### src/rtl/dtw_scheduler.sv
// Shares one dtw engine across N_JOINTS pose channels: buffers reference and camera
// trajectories, runs the engine once per joint, then sums the scores into a pass/fail verdict.
module dtw_scheduler #(
  parameter int DATA_WIDTH = 10,
  parameter int SIZE       = 20,
  parameter int N_JOINTS   = 4,
  parameter int TIMEOUT    = 4096
) (
  input  logic                                     clk,
  input  logic                                     rst_n,
  input  logic                                     ref_wr_en,
  input  logic [$clog2(N_JOINTS*SIZE)-1:0]         ref_wr_addr,
  input  logic [DATA_WIDTH-1:0]                    ref_wr_data,
  input  logic                                     start,
  input  logic [DATA_WIDTH+$clog2(N_JOINTS)-1:0]   threshold,
  input  logic                                     cam_valid,
  input  logic [DATA_WIDTH-1:0]                    cam_data,
  output logic                                     cam_ready,
  output logic                                     dtw_rst_n,
  output logic                                     dtw_go,
  output logic [DATA_WIDTH-1:0]                    dtw_refer,
  output logic [DATA_WIDTH-1:0]                    dtw_camera,
  input  logic                                     dtw_ready_refer,
  input  logic                                     dtw_ready_camera,
  input  logic                                     dtw_done,
  input  logic [DATA_WIDTH-1:0]                    dtw_score,
  output logic                                     busy,
  output logic                                     score_valid,
  output logic [$clog2(N_JOINTS)-1:0]              score_joint,
  output logic [DATA_WIDTH-1:0]                    score_data,
  output logic                                     result_valid,
  output logic [DATA_WIDTH+$clog2(N_JOINTS)-1:0]   total_score,
  output logic                                     pass,
  output logic                                     timeout_err
);

  // state  | meaning
  // IDLE   | host may write reference memory; waits for start
  // LOAD   | accepts one camera window, frame-major
  // CLR    | holds the engine in reset for two cycles, clears pointers
  // RUN    | engine active for the current joint, pulls served from memory
  // NEXT   | publishes the joint score and accumulates the total
  // FINISH | publishes the window verdict

  localparam int DEPTH = N_JOINTS * SIZE;
  localparam int AW    = $clog2(DEPTH);
  localparam int JW    = $clog2(N_JOINTS);
  localparam int PW    = $clog2(SIZE);
  localparam int WW    = $clog2(TIMEOUT);
  localparam int TW    = DATA_WIDTH + JW;

  localparam logic [AW-1:0] SIZE_A     = AW'(SIZE);
  localparam logic [PW-1:0] T_LAST     = PW'(SIZE - 1);
  localparam logic [JW-1:0] J_LAST     = JW'(N_JOINTS - 1);
  localparam logic [WW-1:0] WDOG_LAST  = WW'(TIMEOUT - 1);

  typedef enum logic [2:0] {
    S_IDLE, S_LOAD, S_CLR, S_RUN, S_NEXT, S_FINISH
  } state_t;

  state_t state, next_state;

  logic [DATA_WIDTH-1:0] ref_mem [DEPTH];
  logic [DATA_WIDTH-1:0] cam_mem [DEPTH];

  logic [JW-1:0]         ld_j;
  logic [PW-1:0]         ld_t;
  logic [JW-1:0]         joint;
  logic [PW-1:0]         rp, cp;
  logic                  rr_d;
  logic [WW-1:0]         wdog;
  logic                  clr_cnt;
  logic [DATA_WIDTH-1:0] score_q;
  logic [TW-1:0]         thr_q;

  logic          beat, last_beat, wdog_exp;
  logic [AW-1:0] cam_wr_addr, rd_base;
  logic [TW-1:0] total_next;

  assign beat        = cam_valid && cam_ready;
  assign last_beat   = beat && (ld_j == J_LAST) && (ld_t == T_LAST);
  assign wdog_exp    = (wdog == WDOG_LAST);
  assign cam_wr_addr = AW'(ld_j) * SIZE_A + AW'(ld_t);
  assign rd_base     = AW'(joint) * SIZE_A;
  assign total_next  = total_score + TW'(score_q);
  assign score_data  = score_q;

  assign dtw_refer   = ref_mem[rd_base + AW'(rp)];
  assign dtw_camera  = cam_mem[rd_base + AW'(cp)];

  always_ff @(posedge clk) begin
    if (!rst_n) state <= S_IDLE;
    else        state <= next_state;
  end

  always_comb begin
    next_state = state;
    unique case (state)
      S_IDLE:   if (start) next_state = S_LOAD;
      S_LOAD:   if (last_beat) next_state = S_CLR;
      S_CLR:    if (clr_cnt) next_state = S_RUN;
      S_RUN:    if (dtw_done || wdog_exp) next_state = S_NEXT;
      S_NEXT:   next_state = (joint == J_LAST) ? S_FINISH : S_CLR;
      S_FINISH: next_state = S_IDLE;
      default:  next_state = S_IDLE;
    endcase
  end

  // Memories keep their contents across reset; only the writes are gated.
  always_ff @(posedge clk) begin
    if (rst_n && ref_wr_en && state == S_IDLE) ref_mem[ref_wr_addr] <= ref_wr_data;
    if (rst_n && beat) cam_mem[cam_wr_addr] <= cam_data;
  end

  always_ff @(posedge clk) begin
    if (!rst_n) begin
      busy         <= 1'b0;
      cam_ready    <= 1'b0;
      dtw_go       <= 1'b0;
      dtw_rst_n    <= 1'b0;
      score_valid  <= 1'b0;
      score_joint  <= '0;
      score_q      <= '0;
      result_valid <= 1'b0;
      total_score  <= '0;
      pass         <= 1'b0;
      timeout_err  <= 1'b0;
      thr_q        <= '0;
      ld_j         <= '0;
      ld_t         <= '0;
      joint        <= '0;
      rp           <= '0;
      cp           <= '0;
      rr_d         <= 1'b0;
      wdog         <= '0;
      clr_cnt      <= 1'b0;
    end else begin
      busy         <= (next_state != S_IDLE);
      cam_ready    <= (next_state == S_LOAD);
      dtw_go       <= (next_state == S_RUN);
      dtw_rst_n    <= (next_state != S_CLR);
      score_valid  <= 1'b0;
      result_valid <= 1'b0;
      unique case (state)
        S_IDLE: begin
          if (start) begin
            thr_q       <= threshold;
            total_score <= '0;
            timeout_err <= 1'b0;
            pass        <= 1'b0;
            joint       <= '0;
            ld_j        <= '0;
            ld_t        <= '0;
          end
        end
        S_LOAD: begin
          if (beat) begin
            if (ld_j == J_LAST) begin
              ld_j <= '0;
              if (ld_t != T_LAST) ld_t <= ld_t + 1'b1;
            end else begin
              ld_j <= ld_j + 1'b1;
            end
          end
        end
        S_CLR: begin
          clr_cnt <= ~clr_cnt;
          rp      <= '0;
          cp      <= '0;
          rr_d    <= 1'b0;
          wdog    <= '0;
        end
        S_RUN: begin
          // The engine latches refer one cycle after its pull, so rp follows a delayed strobe.
          rr_d <= dtw_ready_refer;
          wdog <= wdog + 1'b1;
          if (dtw_ready_camera && cp != T_LAST) cp <= cp + 1'b1;
          if (rr_d && rp != T_LAST) rp <= rp + 1'b1;
          if (dtw_done) begin
            score_q     <= dtw_score;
            score_valid <= 1'b1;
            score_joint <= joint;
          end else if (wdog_exp) begin
            score_q     <= '1;
            timeout_err <= 1'b1;
            score_valid <= 1'b1;
            score_joint <= joint;
          end
        end
        S_NEXT: begin
          total_score <= total_next;
          if (joint == J_LAST) begin
            result_valid <= 1'b1;
            pass         <= (total_next <= thr_q) && !timeout_err;
          end else begin
            joint <= joint + 1'b1;
          end
        end
        S_FINISH: ;
        default: ;
      endcase
    end
  end

endmodule

### config.mk
export PLATFORM = asap7
export DESIGN_NAME = dtw_scheduler
export DESIGN_NICKNAME = d
export VERILOG_FILES = /design/src/rtl/dtw_scheduler.sv
export SDC_FILE = /design/constraint.sdc
export NUM_CORES = 2
export LEC_CHECK = 0
export BUFFER_PORTS_ARGS = -buffer_cell BUFx2_ASAP7_75t_R
export CAP_MARGIN = 20
export CORE_UTILIZATION = 44
export CORNER = WC
export DETAILED_ROUTE_END_ITERATION = 6
export HOLD_SLACK_MARGIN = 12.0
export PLACE_DENSITY_LB_ADDON = 0.2
export SYNTH_ARGS = -nofsm -noshare
export SYNTH_HDL_FRONTEND = slang
export SYNTH_SLANG_ARGS = --single-unit
### constraint.sdc
# times in ps, capacitances in fF
create_clock -name clk -period 1478 [get_ports clk]
set_input_delay 147.8 -clock clk [delete_from_list [all_inputs] [get_ports clk]]
set_output_delay 147.8 -clock clk [all_outputs]
set_load 1 [all_outputs]
* Word-level counts from Yosys, hierarchy flattened *
Memories as Yosys holds them, arrays and structs flattened.
Index checks and enable logic that the tools add are counted.
Widths: inputs -> output; s select.

cells by class
  reduce and logical (&&, ||, !) cells = 30
  order comparisons = 1
  muxes and demuxes = 42
  add/subtract/negate cells = 10
  bitwise logic cells = 1
  multiply operators = 2
  eq/ne operators = 24

operators with widths
  operator               number
  $pmux 12 s2            2
  $mux 5                 6
  $pmux 5 s2             3
  $add 7x5->7            3
  $mux 10                2
  $ne 2x2->1 const B     10
  $add 5x1->5 const B    3
  $mux 3                 5
  $ne 5x5->1 const B     3
  $pmux 3 s5             1
  $reduce_and 2->1       7
  $add 12x1->12 const B  1
  $add 12x10->12         1
  $eq 12x12->1 const B   1
  $le 12x12->1           1
  $mux 12                1
  $mux 2                 6
  $mux 1                 11
  $mul 2x3->5 const B    2
  $reduce_bool 2->1      5
  $eq 3x2->1 const B     3
  $logic_and 1x1->1      9
  $reduce_and 3->1       3
  $pmux 2 s2             2
  other kinds (14)       19

storage, ports and cells
  word-level logic and storage cells = 133
  input bits = 57
  memory bits (writable) = 1600
  register bits = 80
  memories = 2
  output and inout bits = 52

memories
  name     depth  bits a word  rd ports  clocked after memory_dff  write ports  line  source
  cam_mem  80     10           1         0                         1            64    logic [DATA_WIDTH-1:0] cam_mem [DEPTH];
  ref_mem  80     10           1         0                         1            63    logic [DATA_WIDTH-1:0] ref_mem [DEPTH];

* Logic depth before layout (Yosys ltp) *
  depth in word-level cells = 6
  depth in mapped cells = 12
  gate-level depth less buffers = 11

* Least setup slack after synthesis *
No wires, ideal clock.

  path type = register -> output
  start point = register joint[1]
  end point = output port dtw_refer[1]
  cell stages (with the launch flop) = 11
  arrival = 613.8 ps
  slack = 716.4 ps
  data required time = 1330.2 ps
  path through = DFFHQNx1 BUFx2 INVx1 FAx1 FAx1 INVx1 BUFx2 BUFx2 OR3x1 AO33x2 AO21x1

on the way
  longest elaborated chain between the ends = 3

ends and longest elaborated chain
  item                      line  source
  start: declaration        68    logic [JW-1:0] joint;
  start signal: assignment  196   joint <= joint + 1'b1;
  $mul 2x3->5               84    assign rd_base = AW'(joint) * SIZE_A;
  $add 7x5->7               88    assign dtw_refer = ref_mem[rd_base + AW'(rp)];
  $mem_v2 80x10             --
  end: declaration          21    output logic [DATA_WIDTH-1:0] dtw_refer,

Every way passes these cells.

* Worst setup path in the final report *
  start point = register cp[0]
  end point = output port dtw_camera[1]

on the way
  longest elaborated chain between the ends = 2

ends and longest elaborated chain
  item                      line  source
  start: declaration        69    logic [PW-1:0] rp, cp;
  start signal: assignment  177   if (dtw_ready_camera && cp != T_LAST) cp <= cp + 1'b1;
  $add 7x5->7               89    assign dtw_camera = cam_mem[rd_base + AW'(cp)];
  $mem_v2 80x10             --
  end: declaration          22    output logic [DATA_WIDTH-1:0] dtw_camera,

Every way passes these cells.

==> impl_metrics.env <==
export IMPL_hpwlAfterDp_um=16300
export IMPL_antenna_left=0
export IMPL_htreeDepth=3
export IMPL_start_util_pct=44.3
export IMPL_p_leak_uw=15.5
export IMPL_cp_end_kind="output port"
export IMPL_clock_sinks=1680
export IMPL_synth_simple_area_share_pct=25.9
export IMPL_grt_pass1_vias=68049
export IMPL_rsz0062_at_grt="false"
export IMPL_grt_ovfl_total=0
export IMPL_netlist_instances=9681
export IMPL_cts_resized=0
export IMPL_fin_skew_ps=15.0
export IMPL_holdWs_ps=57.2
export IMPL_clock_latency_ps=144
export IMPL_status="finished, final reports clean"
export IMPL_firstDrtPassIters=4
export IMPL_drc=0
export IMPL_cellInternalPower_uw=1820
export IMPL_synth_area_leaders="DFFHQNx1 (42%), AO21x1 (13%), NOR2x1 (12%)"
export IMPL_dpl_cell_count=9589
export IMPL_die_x_um=53.6
export IMPL_die_area_um2=2880
export IMPL_utilization_pct=45.2
export IMPL_fin_cells=9766
export IMPL_grt_max_degree=99
export IMPL_drive_above_1_share_pct=17.2
export IMPL_io_buffers=108
export IMPL_gp_congestion=0.561
export IMPL_die_y_um=53.6
export IMPL_num_rows=190
export IMPL_drtIter0Drc=1845
export IMPL_ys_ff_latch=1680
export IMPL_cts_path_max_buffers=3
export IMPL_cts_hold_buf=0
export IMPL_path_class="flip-flop to output port"
export IMPL_tns_ps=0
export IMPL_slew_viol_final=0
export IMPL_p_sw_uw=487
export IMPL_ioPinCount=109
export IMPL_track_usage_pct=10.8
export IMPL_max_slew_worst_pin_slew_ps=316
export IMPL_cts_root_buf="BUFx16f"
export IMPL_pre_cts_ws_ps=465
export IMPL_synth_ff_type="DFFHQNx1"
export IMPL_diodes=0
export IMPL_yosysSeqAreaShare_pct=41.8
export IMPL_yosys_top_cells_count="AO21x1 (1,703), DFFHQNx1 (1,680), NOR2x1 (1,635), BUFx2 (912), INVx1 (887)"
export IMPL_setup_violations=0
export IMPL_path_clk_slew_ps=24
export IMPL_pwr_share_seq_pct=50.2
export IMPL_setup_ws_ps=274
export IMPL_cts_tree="built"
export IMPL_wl_per_cell_um=2.76
export IMPL_synth_avg_cell_area_um2=0.121
export IMPL_cts_buffers=94
export IMPL_min_period_ps=1204
export IMPL_cellPowerDensity_nw_per_um2=1940
export IMPL_finalHoldViolCount=0
export IMPL_vias_per_cell=8.06
export IMPL_vdd_drop_max_v=0.00105
export IMPL_yosysTopAreaCell="DFFHQNx1"
export IMPL_post_cts_repair_setup_buffers=0
export IMPL_area_growth_syn_to_layout_pct=2.05
export IMPL_cap_violations=0
export IMPL_route_vias_total=78735
export IMPL_slew_headroom_pct=1.19
export IMPL_switching_share_pct=21.0
export IMPL_synth_comb_area_leader="simple AND/OR/NAND/NOR gates"
export IMPL_arrival_ps=1056
export IMPL_synthAdderAreaFrac_pct=0.178
export IMPL_synth_top_area_share_pct=41.8
export IMPL_post_synth_top_count_cell="AO21x1"
export IMPL_fill_cells=12855
export IMPL_async_flop_share_pct=0
export IMPL_pwr_share_clk_pct=42.5
export IMPL_start_kind="flip-flop"
export IMPL_comb_power_share_pct=7.3
export IMPL_yosysUniqueCellTypes=43
export IMPL_wl_um=27000
export IMPL_core_um2=2650
export IMPL_syn_area_um2=1170
export IMPL_fin_nets=9179
export IMPL_syn_num_nets=9745
export IMPL_synth_compound_area_share_pct=22.6
export IMPL_fmax_mhz=830
export IMPL_cp_max_fo=76
export IMPL_yosysWarnings=1
export IMPL_grt_pass1_wl_um=39800
export IMPL_hp_class="input port to flip-flop"
export IMPL_required_ps=1330
export IMPL_synthXorXnorAreaFrac_pct=0.535
export IMPL_final_period_utilization_pct=81.5
-- kinds of logic after synthesis --
logic type,Yosys count
compound gates,2685
xor+xnor,39
fa+ha+maj,12
buf+inv,1804
flops,1680
simple gates,3461
-- power groups by stage --
stage | clock [uW] | sequential (uW) | combinational [uW]
2_1_floorplan | 0 | 1200 | 149
3_3_place_gp | 0 | 1200 | 168
3_5_place_dp | 0 | 1200 | 169
4_1_cts | 993 | 1170 | 169
5_1_grt | 1030 | 1170 | 178
6_report | 986 | 1170 | 170
-- worst max-delay path: stages (launching register included) --
cell and delay [ps]:
DFFHQNx3 185, BUFx5 108, BUFx5 126, OA211x2 109, OR3x1 47, AND3x1 28
OR3x1 57, AO33x2 83, AO21x1 44, BUFx2 34
-- per-layer routing --
metal  routed length, um  share of wire (%)  vias up  track usage, %
M2                 10900                 40    44069            26.0
M5                   531                2.0        4            1.51
M7                     0                  0        -               0
M3                 13700                 51     3664            23.3
M4                  1880                7.0      339            1.35
M1                     -                  -    30659               -
M6                     1             0.0037        0               0
-- layout make-up --
type | count | area [um^2] | share of cell area (%)
timing repair buffer | 255 | 21.3 | 1.78
sequential | 1680 | 490 | 40.9
clock buffer | 151 | 50.5 | 4.22
tap | 572 | 16.7 | 1.39
inverter | 887 | 39.0 | 3.26
multi-input combinational | 6197 | 577 | 48.2
clock inverter | 24 | 2.38 | 0.199
-- flip-flops by register name, indices dropped and copies added, names as in the netlist, 2 cells and up --
| name | cells |
|---|---|
| cam_mem | 800 |
| score_data | 10 |
| cp | 5 |
| rp | 5 |
| wdog | 12 |
| score_joint | 2 |
| ref_mem | 800 |
| thr_q | 12 |
| state | 3 |
| total_score | 12 |
| joint | 2 |
| ld_t | 5 |
| ld_j | 2 |
-- final timing paths --
path                            startpoint                        to  slack [ps]  cells past startpoint
setup reg to reg      ld_j[1]$_SDFFE_PN0P_   cam_mem[7][8]$_DFFE_PP_         616                      9
hold / removal                threshold[0]     thr_q[0]$_SDFFE_PN0P_          57                      2
hold reg to reg   ref_mem[70][1]$_DFFE_PP_  ref_mem[70][1]$_DFFE_PP_         105                      2
setup / recovery        cp[0]$_SDFFE_PN0P_             dtw_camera[1]         274                      9
-- layout by cell type, fill, tap and decap left out, types with 4 or more instances in the layout --
master and instances:
OR3x1 471, BUFx5 25, OA21x2 87, OR4x1 10, BUFx4f 17, AOI221x1 4, AND5x1 11, BUFx6f 12
MAJx2 5, AO33x2 8, DFFHQNx3 4, XNOR2x2 26, INVx8 4, AO211x2 4, BUFx24 94, BUFx3 41
AND3x1 315, AO22x1 8, DFFHQNx1 1676, AND2x2 144, XOR2x2 12, BUFx2 190, OR2x2 36, FAx1 7
AOI21x1 4, OAI21x1 25, INVx1 881, AO221x1 7, BUFx10 17, NAND2x1 807, AO21x1 1703, NOR2x1 1635
OAI22x1 11, BUFx16f 9, AND4x1 24, OA211x2 811, INVx3 11, INVx5 7
-- through the flow --
| stage | cell area, um^2 | power, uW |
|---|---|---|
| finish | 1200 | 2320 |
| CTS | 1200 | 2330 |
| global route | 1200 | 2370 |
| global placement | 1140 | 1370 |
| detailed placement | 1140 | 1370 |
| floorplan | 1170 | 1350 |
No activity file was read; power rests on OpenSTA's default activity.
